===== src/rtl/sweep_pkg.sv =====
// Shared definitions for the circuit1 exhaustive truth-table sweeper.
package sweep_pkg;

    localparam int unsigned VEC_COUNT = 16;
    localparam int unsigned VEC_W     = 4;
    localparam int unsigned SETTLE_W  = 4;

    typedef enum logic [1:0] {
        IDLE   = 2'd0,
        DRIVE  = 2'd1,
        SAMPLE = 2'd2,
        DONE   = 2'd3
    } state_t;

endpackage


===== src/rtl/sweep_vec_counter.sv =====
// Vector index and settle-delay counter for the sweeper; exposes terminal-count flags.
import sweep_pkg::*;

module sweep_vec_counter #(
    parameter int unsigned SETTLE_CYCLES = 1
) (
    input  logic             clk,
    input  logic             rst,
    input  logic             clear,
    input  logic             load,
    input  logic             advance,
    input  logic             settle_tick,
    output logic [VEC_W-1:0] idx,
    output logic             settle_tc,
    output logic             idx_tc
);

    // The first vector gets one extra DRIVE cycle (the start-acceptance cycle),
    // so load uses the full count and each later vector reloads one less.
    localparam int unsigned RELOAD_I = (SETTLE_CYCLES == 0) ? 0 : SETTLE_CYCLES - 1;
    localparam logic [SETTLE_W-1:0] SETTLE_LOAD   = SETTLE_W'(SETTLE_CYCLES);
    localparam logic [SETTLE_W-1:0] SETTLE_RELOAD = SETTLE_W'(RELOAD_I);

    logic [SETTLE_W-1:0] settle;

    always_ff @(posedge clk) begin
        if (rst || clear) begin
            idx    <= '0;
            settle <= '0;
        end else if (load) begin
            idx    <= '0;
            settle <= SETTLE_LOAD;
        end else if (advance) begin
            idx    <= idx + 1'b1;
            settle <= SETTLE_RELOAD;
        end else if (settle_tick && (settle != '0)) begin
            settle <= settle - 1'b1;
        end
    end

    assign settle_tc = (settle == '0);
    assign idx_tc    = (idx == VEC_W'(VEC_COUNT - 1));

endmodule


===== src/rtl/circuit1_sweeper.sv =====
// Drives all 16 input vectors into a 4-input combinational DUT and captures its truth table.
// Optional complement check of dut_out_n is enabled by CIRCUIT1_COMPLEMENT_CHECK_EN.
import sweep_pkg::*;

module circuit1_sweeper #(
    parameter int unsigned SETTLE_CYCLES = 1
) (
    input  logic                 clk,
    input  logic                 rst,
    input  logic                 start,
    input  logic                 abort,
    output logic                 a,
    output logic                 b,
    output logic                 c,
    output logic                 d,
    input  logic                 dut_out,
    input  logic                 dut_out_n,
    output logic                 busy,
    output logic                 done,
    output logic [VEC_COUNT-1:0] truth_table,
    output logic                 err,
    output logic [VEC_W-1:0]     err_index
);

    // With no settle time a vector goes straight from one SAMPLE to the next.
    localparam state_t NEXT_VEC = (SETTLE_CYCLES == 0) ? SAMPLE : DRIVE;

    state_t           state, state_n;
    logic [VEC_W-1:0] idx;
    logic             settle_tc, idx_tc;
    logic             cnt_clear, cnt_load, cnt_advance, cnt_tick;
    logic             accept, tt_we;

    sweep_vec_counter #(
        .SETTLE_CYCLES(SETTLE_CYCLES)
    ) u_cnt (
        .clk        (clk),
        .rst        (rst),
        .clear      (cnt_clear),
        .load       (cnt_load),
        .advance    (cnt_advance),
        .settle_tick(cnt_tick),
        .idx        (idx),
        .settle_tc  (settle_tc),
        .idx_tc     (idx_tc)
    );

    always_ff @(posedge clk) begin
        if (rst) state <= IDLE;
        else     state <= state_n;
    end

    always_comb begin
        state_n     = state;
        cnt_clear   = 1'b0;
        cnt_load    = 1'b0;
        cnt_advance = 1'b0;
        cnt_tick    = 1'b0;
        accept      = 1'b0;
        tt_we       = 1'b0;
        unique case (state)
            IDLE: begin
                if (start && !abort) begin
                    state_n  = DRIVE;
                    cnt_load = 1'b1;
                    accept   = 1'b1;
                end
            end
            DRIVE: begin
                if (abort) begin
                    state_n   = IDLE;
                    cnt_clear = 1'b1;
                end else if (settle_tc) begin
                    state_n = SAMPLE;
                end else begin
                    cnt_tick = 1'b1;
                end
            end
            SAMPLE: begin
                if (abort) begin
                    state_n   = IDLE;
                    cnt_clear = 1'b1;
                end else begin
                    tt_we = 1'b1;
                    if (idx_tc) begin
                        state_n   = DONE;
                        cnt_clear = 1'b1;
                    end else begin
                        state_n     = NEXT_VEC;
                        cnt_advance = 1'b1;
                    end
                end
            end
            DONE: state_n = IDLE;
            default: state_n = IDLE;
        endcase
    end

    always_comb begin
        busy         = (state == DRIVE) || (state == SAMPLE);
        done         = (state == DONE);
        {a, b, c, d} = busy ? idx : '0;
    end

    always_ff @(posedge clk) begin
        if (rst || accept) truth_table      <= '0;
        else if (tt_we)    truth_table[idx] <= dut_out;
    end

`ifdef CIRCUIT1_COMPLEMENT_CHECK_EN
    always_ff @(posedge clk) begin
        if (rst || accept) begin
            err       <= 1'b0;
            err_index <= '0;
        end else if (tt_we && !err && (dut_out_n == dut_out)) begin
            err       <= 1'b1;
            err_index <= idx;
        end
    end
`else
    logic unused_dut_out_n;
    assign unused_dut_out_n = dut_out_n;
    assign err              = 1'b0;
    assign err_index        = '0;
`endif

endmodule

===== config.mk =====
export PLATFORM = ihp-sg13g2
export DESIGN_NAME = circuit1_sweeper
export DESIGN_NICKNAME = d
export VERILOG_FILES = /design/src/rtl/sweep_pkg.sv /design/src/rtl/sweep_vec_counter.sv /design/src/rtl/circuit1_sweeper.sv
export SDC_FILE = /design/constraint.sdc
export NUM_CORES = 1
export LEC_CHECK = 0
export BUFFER_PORTS_ARGS = -buffer_cell sg13g2_buf_2
export CAP_MARGIN = 0
export CORE_ASPECT_RATIO = 1.4
export CORE_MARGIN = 25
export CORE_UTILIZATION = 40
export CTS_CLUSTER_SIZE = 4
export DETAILED_ROUTE_END_ITERATION = 6
export PLACE_DENSITY = 0.75
export SLEW_MARGIN = 20
export SYNTH_ARGS = -nofsm -noshare
export SYNTH_HDL_FRONTEND = slang
export SYNTH_SLANG_ARGS = --single-unit

===== constraint.sdc =====
create_clock -name clk -period 0.9 [get_ports clk]
set_input_delay 0.135 -clock clk [delete_from_list [all_inputs] [get_ports clk]]
set_output_delay 0.135 -clock clk [all_outputs]
set_load 0.01 [all_outputs]

# After elaboration in Yosys (flattened, before gate mapping)
# Cells that the tools add are included.
# word_totals
regBits,26
in_bits,6
output_inout_bits,27
# classes
n_addsub,2
n_lt_le_gt_ge,2
eq_ne,6
mux,27
reduce_logical,14
# op_table
operator,count
$mux 1,17
$bwmux 16,1
$mux 2,5
$pmux 2 s4,1
$lt 4x5->1 const B,1
$add 4x1->4 const B,1
$demux 1 s4,1
$eq 2x2->1 const B,2
$eq 4x4->1 const B,1
$ge 4x1->1 const B,1
$logic_not 4->1,1
$mux 4,1
$reduce_bool 4->1,1
$sub 4x1->4 const B,1
$logic_and 1x1->1,3
$logic_or 1x1->1,3
$ne 3x3->1 const B,1
$reduce_bool 3->1,1
$reduce_or 3->1,1
$eq 2x1->1 const B,1
$logic_not 2->1,1
$ne 2x2->1 const B,1
$pmux 1 s2,1
$reduce_and 2->1,1
other kinds (2),2

# Depth between registers and ports, before layout
# Gate-level depths: netlist of run 1.
# depth
depth_word,8
ltp_mapped,6

# Hierarchy
# A second synthesis of run 1 with hierarchy kept.
# unflattened
cells_unflattened,177
area_unflattened_um2,2881.2
# modules_own_cells
mod,instances,cells_per_inst,area_per_inst_um2,seq_area_each_um2
circuit1_sweeper,1,136,2148.2,881.8
sweep_vec_counter,1,41,733.0,391.9

# Worst setup path after synthesis of run 1
# OpenSTA, ideal clock, no wires.
# synth_path
path_type,reg2reg
start,reg state[0]
end,reg truth_table[12]
t_arrival_ns,0.807
t_required_ns,0.784
slack_ns,-0.023
path_stages_with_launch,6
path_buffers,1
path_cell_list,dfrbpq_1 > buf_16 > nor3_2 > nand3_1 > mux2_1 > and2_1
# synth_via
elab_chain_len,3
word_cells_on_any_way,5
# synth_rtl
element,line,text
start: declaration,circuit1_sweeper.sv:28,"state_t state, state_n;"
start signal: assignment,circuit1_sweeper.sv:50,else state <= state_n;
$logic_not 2->1,circuit1_sweeper.sv:61,unique case (state)
$mux 1,circuit1_sweeper.sv:61,
$logic_or 1x1->1,circuit1_sweeper.sv:106,if (rst || accept) truth_table <= '0;
end signal: indexed assignment,circuit1_sweeper.sv:107,else if (tt_we) truth_table[idx] <= dut_out;
end: declaration,circuit1_sweeper.sv:20,"output logic [VEC_COUNT-1:0] truth_table,"
# Several ways; a longest one is shown, not always the timed one.
# A chain may end at the register's enable or synchronous reset.

# Final worst setup path of run 1
# layout_path
start,reg state[1]
end,out d
# layout_via
elab_chain_len,3
word_cells_on_any_way,4
# layout_rtl
element,line,text
$eq 2x1->1 or $eq 2x2->1 (tied branches),circuit1_sweeper.sv:100,busy = (state == DRIVE) || (state == SAMPLE);
$logic_or 1x1->1 (*),circuit1_sweeper.sv:100,
$mux 4 (*),circuit1_sweeper.sv:102,"{a, b, c, d} = busy ? idx : '0;"
end: declaration,circuit1_sweeper.sv:15,"output logic d,"
# Every way passes the cells marked *; elsewhere a longest branch is shown, timed or not.

==> flow_summary.yaml, run 1 <==
die:
  die_x_um: 117
  core_area_sq_um: 6050
  io_pins: 33
  tapCellCount: 0
  row_count: 24
  start_util_pct: 41.8
  die_y_um: 144
  die-area_sq_um: 16900
sta:
  fmax_mhz: 976
  finalClockSkew_ns: 0.00448
  hold_violations: 0
  rsz0062_at_grt: "true"
  worst-slew-pin-transition_ns: 0.197
  hold_slack_ns: 0.0975
  finalSetupViolations: 23
  worst_slack_ns: -0.125
  period_needed_ns: 1.02
  slew_headroom_pct: 92.1
  slew_viol_final: 0
  drv_fanout: 0
  post-route-period-util_pct: 114
global_routing:
  grt-busiest-layer: "Metal2"
  gr-usage-metal4_pct: 0.163
  metal2_usage_pct: 11.7
  grt_max_degree: 9
  grt_remaining_overflow: 0
  antenna_found_initial: 0
  grt_usage_pct: 4.13
  grt_pass1_wl_um: 7660
  grt_pass1_vias: 1275
  metal3_usage_pct: 5.43
detailed_routing:
  vias: 1288
  viasPerCell: 5.17
  dr.pass1.iters: 4
  drc: 0
  antenna_left: 0
  wl_um: 4940
  post_drt_wl_per_cell_um: 19.8
  drt_iter0_markers: 106
layout:
  final_net_count: 254
  num_antenna_cells: 0
  post-route-util_pct: 56.2
  layout_commonest_cell: "buf_2"
  area_growth_syn_to_layout_pct: 34.5
  drive_gt1_share_pct: 25.7
  num-fill-cells: 349
  most-common-layout-cells: "buf_2 (34), buf_1 (32), tiehi (26), dfrbpq_1 (23), nand3_1 (22)"
  fin_cells: 249
placed_design:
  place_congestion: 0.477
  post-dp-hpwl_um: 3940
  pre_cts_ws_ns: -0.0265
  dp_cells: 233
  portBuffers: 26
logic_synthesis:
  synth_area_leader_cell: "dfrbpq_1"
  syn_area_per_cell_sq_um: 16.6
  ys_seq_area_share_pct: 50.4
  ys_top_cells_by_area: "dfrbpq_1 (50%), nand3_1 (7.9%), o21ai_1 (6.1%)"
  synthFlopType: "dfrbpq_1"
  yosysWarningCount: 1
  synth-seq-cells: 26
  netlist_area_sq_um: 2530
  synth_cell_type_count: 35
  synth_cells: 152
  yosysTopAreaCellShare_pct: 50.4
power_and_ir_drop:
  vdd_drop_max_mv: 8.14
  finalPower_w: 0.00220
  power_density_nw_per_um2: 646
  leakagePower_nw: 183
clock_network:
  cts_tree: "done"
  cts.htree.levels: 2
  root_buffer: "buf_4"
  clockBufferDepth: 2
  cts_num_sinks: 26
  clk_pin_slew_ns: 0.05
  clk_latency_ns: 0.20
  cts_buffers: 5
  holdBufCountCts: 0
setup_path:
  startpoint_type: "register"
  crit_type: "register to output pin"
  path_max_fanout: 3
  reg2reg_depth: 7
  rrSetupSlack_ns: -0.09
  crit_required_ns: 0.76
  end_kind: "output pin"
  arrival_ns: 0.89
min_path:
  hold_class: "input port to register"
  hold_depth: 2
run_status:
  status: "complete, but fails checks"
  violations: "negative setup slack"
job:
  cap_violations: 0
routing by layer:
layer | vias to the layer above | wire [um]
Metal1 | 722 | -
Metal2 | 515 | 2910
Metal3 | 51 | 1780
Metal4 | 0 | 249
Metal5 | - | 0
logic make-up after synthesis:
logic type | Yosys count | share of synthesized area (%)
other | 2 | 0.574
DFF | 26 | 50.4
AOI/OAI and AO/OA | 30 | 11.6
buffers and inverters | 18 | 7.54
xor gates and xnor gates | 1 | 0.574
muxes | 3 | 2.15
and+or+nand+nor | 72 | 27.2
state kept, by name (all words and copies together), names as in the netlist:
name / cells
state: 2
truth_table: 16
u_cnt.idx: 4
u_cnt.settle: 4
final cells by class:
cell class | instances | area (sq um) | area share, %
clock inverters | 2 | 10.9 | 0.320
inverters | 6 | 34.5 | 1.01
repair buffers | 72 | 680 | 20.0
multi-input cells | 106 | 1090 | 32.1
clock buffers | 6 | 79.8 | 2.35
tie cells | 31 | 225 | 6.62
flip-flops and latches | 26 | 1280 | 37.6
synth_stat cells, types with 2 or more instances:
| master | count |
|---|---|
| dfrbpq_1 | 26 |
| nand4_1 | 7 |
| nand3_1 | 22 |
| nor2b_1 | 4 |
| mux2_1 | 3 |
| a21o_1 | 2 |
| a21oi_1 | 8 |
| nand2_1 | 4 |
| nor2_2 | 2 |
| buf_1 | 7 |
| buf_4 | 2 |
| o21ai_1 | 17 |
| nor3_1 | 8 |
| and2_1 | 9 |
| inv_1 | 6 |
| nor2_1 | 6 |
final timing paths:
path / start / endpoint
max reg2reg: state[1] / u_cnt.settle[2]
min reg2reg: truth_table[11] / truth_table[11]
max: state[1] / d
min: rst / state[0]
power breakdown:
group / internal, W / switching (W)
Clock: 0.000225 / 0.000252
Combinational: 0.0000607 / 0.0000872
Sequential: 0.00157 / 0.00000543
Total: 0.00185 / 0.000345
critical path, cell delays in order (launching register included):
cell	delay [ns]
dfrbpq_2	0.21
buf_8	0.07
xor2_1	0.13
buf_2	0.11
and2_1	0.09
buf_2	0.08
stage by stage:
step,cell area (sq um),TNS [ns]
floorplan,2740,0
global placement,3150,-0.0955
detailed placement,3150,-0.187
CTS,3340,-1.70
global route,3400,-3.63
finish,3400,-1.50
timing repair:
item	4_1_cts	5_1_grt
gates resized for setup	13	7
gates cloned	0	0
pin swaps	7	14
setup buffers	7	3
setup endpoints to repair	17	32
hold endpoints to repair	0	0
(Power assumes the default switching activity.)
==> run 2, diff against run 1 <==
Settings changed: CORE_ASPECT_RATIO 1.4 to default, CORE_UTILIZATION 40 to 49, PLACE_DENSITY 0.75 to 0.87.
==> run 2 against run 1 <==
Effect of this change: the run still ends with negative setup slack unresolved; fmax rose by 0.11%; flip-flop and latch count did not move; first-iteration DRC count fell by 25%; sequential share of layout area fell by 0.29 points; clock power fell by 2%; total power rose by 0.28%; cell area rose by 0.64%; critical endpoint is now busy; largest cell class unchanged.
==> flow_summary.yaml, run 2 (same netlist as run 1, synthesis figures left out) <==
run_status:
  status: "complete, but fails checks"
  violations: "negative setup slack"
sta:
  hold_violations: 0
  slew_viol_final: 0
  worst_slack_ns: -0.123
  finalSetupViolations: 29
  slew_headroom_pct: 92.6
  post-route-period-util_pct: 114
  fin_setup_tns_ns: -2.31
  drv_fanout: 0
  finalClockSkew_ns: 0.0107
  worst-slew-pin-transition_ns: 0.187
  period_needed_ns: 1.02
  rsz0062_at_grt: "true"
  fmax_mhz: 977
layout:
  top_regs: "truth_table (16), u_cnt.idx (4), u_cnt.settle (4)"
  post-route-util_pct: 70.8
  most-common-layout-cells: "buf_2 (34), buf_1 (31), tiehi (26), dfrbpq_1 (24), nand3_1 (22)"
  num_antenna_cells: 0
  top_register: "truth_table"
  area_growth_syn_to_layout_pct: 35.4
  drive_gt1_share_pct: 25.7
  final_net_count: 254
  layout_commonest_cell: "buf_2"
  largest_reg_flops: 16
detailed_routing:
  post_drt_wl_per_cell_um: 22.0
  dr.pass1.iters: 4
  drc: 0
  wl_um: 5480
  vias: 1390
  drt_iter0_markers: 79
  antenna_left: 0
  viasPerCell: 5.58
  metal4WireLength_um: 341
  drt-metal2-wl_um: 3010
  wl_metal3_um: 2120
global_routing:
  grt_usage_pct: 5.00
  grt_pass1_vias: 1314
  grt_remaining_overflow: 0
  antenna_found_initial: 0
  grt_pass1_wl_um: 8220
  grt_max_degree: 9
clock_network:
  cts_buffers: 5
  cts_tree: "done"
  clk_pin_slew_ns: 0.05
  cts.htree.levels: 2
  clockBufferDepth: 2
  holdBufCountCts: 0
  root_buffer: "buf_4"
  clk_latency_ns: 0.19
  cts_num_sinks: 26
setup_path:
  path_buf_inv: 4
  crit_slowest_cell: "dfrbpq_2"
  crit_type: "register to output pin"
  crit_path_max_incr_delay_ns: 0.21
  worstPathCellList: "buf_8, xor2_1, buf_2, buf_1, buf_8"
  worstReg2RegStart: "state[1]"
  path_delay_family: "buffers and inverters"
  crit_required_ns: 0.76
  startpoint_type: "register"
  path_max_fanout: 3
  worst_path_most_repeated_cell: "buf_8"
  end_kind: "output pin"
  cp-startpoint: "state[1]"
  arrival_ns: 0.89
placed_design:
  pre_cts_ws_ns: -0.0813
  portBuffers: 26
  place_congestion: 0.479
  post-dp-hpwl_um: 3970
power_and_ir_drop:
  vdd_drop_max_mv: 6.23
  power_switching_w: 0.000341
  p_clk_share_pct: 21.2
  cell_internal_pwr_w: 0.00186
  finalPower_w: 0.00220
  p_sw_share_pct: 15.5
  power_density_nw_per_um2: 644
  leakagePower_nw: 116
  seq_power_share_pct: 71.3
  combPwrFrac_pct: 7.5
die:
  die_y_um: 122
  row_count: 18
  die-area_sq_um: 14800
  die_x_um: 122
  start_util_pct: 52.3
  io_pins: 33
  core_area_sq_um: 4830
  tapCellCount: 0
min_path:
  hold_class: "input port to register"
  min_from: "rst"
job:
  cap_violations: 0
## run 2: cell type report
class / count / area (sq um)
clock buffers: 6 / 79.8
clock inverters: 2 / 10.9
fillers: 202 / 1410
inverters: 6 / 36.3
multi-input cells: 106 / 1090
flip-flops and latches: 26 / 1280
tie cells: 31 / 225
repair buffers: 72 / 706
## run 2: final timing paths
kind | endpoint | depth (start not counted) | slack, ns
hold reg to reg | truth_table[6] | 2 | 0.29
hold / removal | state[1] | 2 | 0.11
setup reg to reg | truth_table[11] | 7 | -0.12
setup / recovery | busy | 5 | -0.12
## run 2: power by group through the flow
stage	Sequential (W)	Clock (W)	Combinational (W)
after global placement	0.00159	0	0.000122
final	0.00157	0.000466	0.000166
after global routing	0.00157	0.000510	0.000183
after detailed placement	0.00159	0	0.000125
after floorplan	0.00159	0	0.0000878
after CTS	0.00157	0.000467	0.000140
## run 2: repair_timing
action,in CTS,in global routing
pin swaps,15,6
setup endpoints to repair,27,32
resized for setup,12,8
setup buffers,9,6
## run 2: metal layers
layer | GRT usage, % | vias to the layer above | share of wire, %
Metal5 | 0 | - | 0
Metal2 | 13.8 | 607 | 55
Metal4 | 0 | 0 | 6.2
Metal3 | 6.99 | 62 | 39
Metal1 | - | 721 | -
## run 2: metrics by stage
step	std cells	area (sq um)	hold WS, ns
after CTS	243	3310	0.101
after global placement	226	3100	0.279
after detailed placement	226	3100	0.283
after floorplan	181	2740	0.191
after global routing	249	3420	0.113
final	249	3420	0.114
==> run 3, diff against run 2 <==
Settings changed: GPL_ROUTABILITY_DRIVEN from default to 1, PLACE_DENSITY 0.87 to default, PLACE_DENSITY_LB_ADDON from default to 0.1.
==> run 3 against run 2 <==
Effect of this change: the flow still finishes with violations (negative setup slack); routed wire length down 0.31%; first-iteration DRC count up 62%; flip-flop and latch count unchanged; register-to-register slack about the same; cell count up 1.2%; die area unchanged; total power up 0.49%; clock power up 3%; via count up 0.22%; worst hold slack worse by 0.0032 ns; highest routed layer unchanged.
==> flow_summary.yaml, run 3 (same netlist as run 1, synthesis figures left out) <==
die:
  core_area_sq_um: 4830
  die_x_um: 122
  io_pins: 33
  row_count: 18
  die_y_um: 122
  die-area_sq_um: 14800
  start_util_pct: 52.3
  tapCellCount: 0
detailed_routing:
  wl_metal3_um: 2330
  vias: 1393
  dr.max_layer_used: "Metal4"
  post_drt_wl_per_cell_um: 21.7
  wl_um: 5460
  drt_iter0_markers: 128
  viasPerCell: 5.53
  dr.pass1.iters: 4
  drt-metal2-wl_um: 2990
  antenna_left: 0
  drc: 0
  metal4WireLength_um: 146
power_and_ir_drop:
  finalPower_w: 0.00221
  leakagePower_nw: 106
  power_density_nw_per_um2: 640
  vdd_drop_max_mv: 4.93
sta:
  slew_headroom_pct: 91.2
  finalSetupViolations: 29
  fmax_mhz: 949
  rsz0062_at_grt: "true"
  worst_slack_ns: -0.153
  hold_violations: 0
  post-route-period-util_pct: 117
  period_needed_ns: 1.05
  drv_fanout: 0
  worst-slew-pin-transition_ns: 0.221
  slew_viol_final: 0
  finalClockSkew_ns: 0.00664
job:
  cap_violations: 0
layout:
  top_register: "truth_table"
  largest_reg_flops: 16
  multiInputGateArea_sq_um: 1120
  final_net_count: 257
  regArea_sq_um: 1280
  drive_gt1_share_pct: 29.0
  area_growth_syn_to_layout_pct: 36.9
  top_regs: "truth_table (16), u_cnt.idx (4), u_cnt.settle (4)"
  most-common-layout-cells: "buf_2 (39), buf_1 (29), tiehi (26), dfrbpq_1 (24), nand3_1 (22)"
  num-fill-cells: 234
  post-route-util_pct: 71.6
  layout_commonest_cell: "buf_2"
  num_antenna_cells: 0
setup_path:
  path_max_fanout: 4
  worstReg2RegStart: "state[0]"
  crit_type: "register to output pin"
  startpoint_type: "register"
  end_kind: "output pin"
  arrival_ns: 0.92
  cp-startpoint: "state[1]"
  crit_required_ns: 0.76
clock_network:
  holdBufCountCts: 0
  clk_pin_slew_ns: 0.05
  cts.htree.levels: 2
  cts_num_sinks: 26
  clk_latency_ns: 0.20
  clockBufferDepth: 2
  cts_buffers: 5
  root_buffer: "buf_4"
  cts_tree: "done"
global_routing:
  grt_pass1_vias: 1409
  grt_max_degree: 9
  grt_usage_pct: 5.23
  antenna_found_initial: 0
  grt_remaining_overflow: 0
  grt_pass1_wl_um: 8520
placed_design:
  portBuffers: 26
  place_congestion: 0.484
  post-dp-hpwl_um: 4170
  pre_cts_ws_ns: -0.0316
min_path:
  min_from: "rst"
  hold_class: "input port to register"
run_status:
  status: "complete, but fails checks"
  violations: "negative setup slack"
==> run 3: critical path, stage by stage (launching register included) <==
cell      delay, ns
dfrbpq_2       0.20
buf_8          0.07
xor2_1         0.15
buf_1          0.12
and2_1         0.09
buf_2          0.08
==> run 3: worst paths after layout <==
path | endpoint | slack [ns] | cells after the start
setup / recovery | a | -0.15 | 5
hold / removal | state[0] | 0.11 | 2
setup reg to reg | u_cnt.idx[2] | -0.12 | 7
hold reg to reg | truth_table[6] | 0.29 | 2
==> run 3: where the power goes <==
part / switching (W) / total [W] / internal [W]
clock network: 0.000255 / 0.000480 / 0.000225
logic: 0.0000978 / 0.000166 / 0.0000681
registers: 0.00000253 / 0.00157 / 0.00157
==> run 3: final cells by class <==
cell class,instances,share of cell area [%]
inverter,6,0.944
clock inverter,2,0.315
tie,31,6.50
timing repair buffer,75,20.8
sequential,26,36.9
multi-input combinational,106,32.2
clock buffer,6,2.31
==> run 3: layer usage <==
layer / vias up / track usage, %
Metal5: - / 0
Metal4: 0 / 0
Metal3: 33 / 8.28
Metal2: 633 / 13.2
Metal1: 727 / -
==> run 3: through the flow <==
step / instances / setup TNS [ns] / hold WS (ns) / cell area, sq um
2_1_floorplan: 181 / 0 / 0.191 / 2740
3_3_place_gp: 229 / -0.00214 / 0.277 / 3140
3_5_place_dp: 229 / -0.229 / 0.282 / 3140
4_1_cts: 245 / -1.72 / 0.104 / 3360
5_1_grt: 252 / -4.31 / 0.107 / 3460
6_report: 252 / -2.09 / 0.110 / 3460
==> run 3: repair_timing <==
| item | in CTS | in global routing |
|---|---|---|
| endpoints found under the setup margin | 28 | 32 |
| gates resized for setup | 14 | 12 |
| cloned | 0 | 0 |
| endpoints found under the hold margin | 0 | 0 |
| setup buffers | 8 | 10 |
| pin swaps | 14 | 13 |
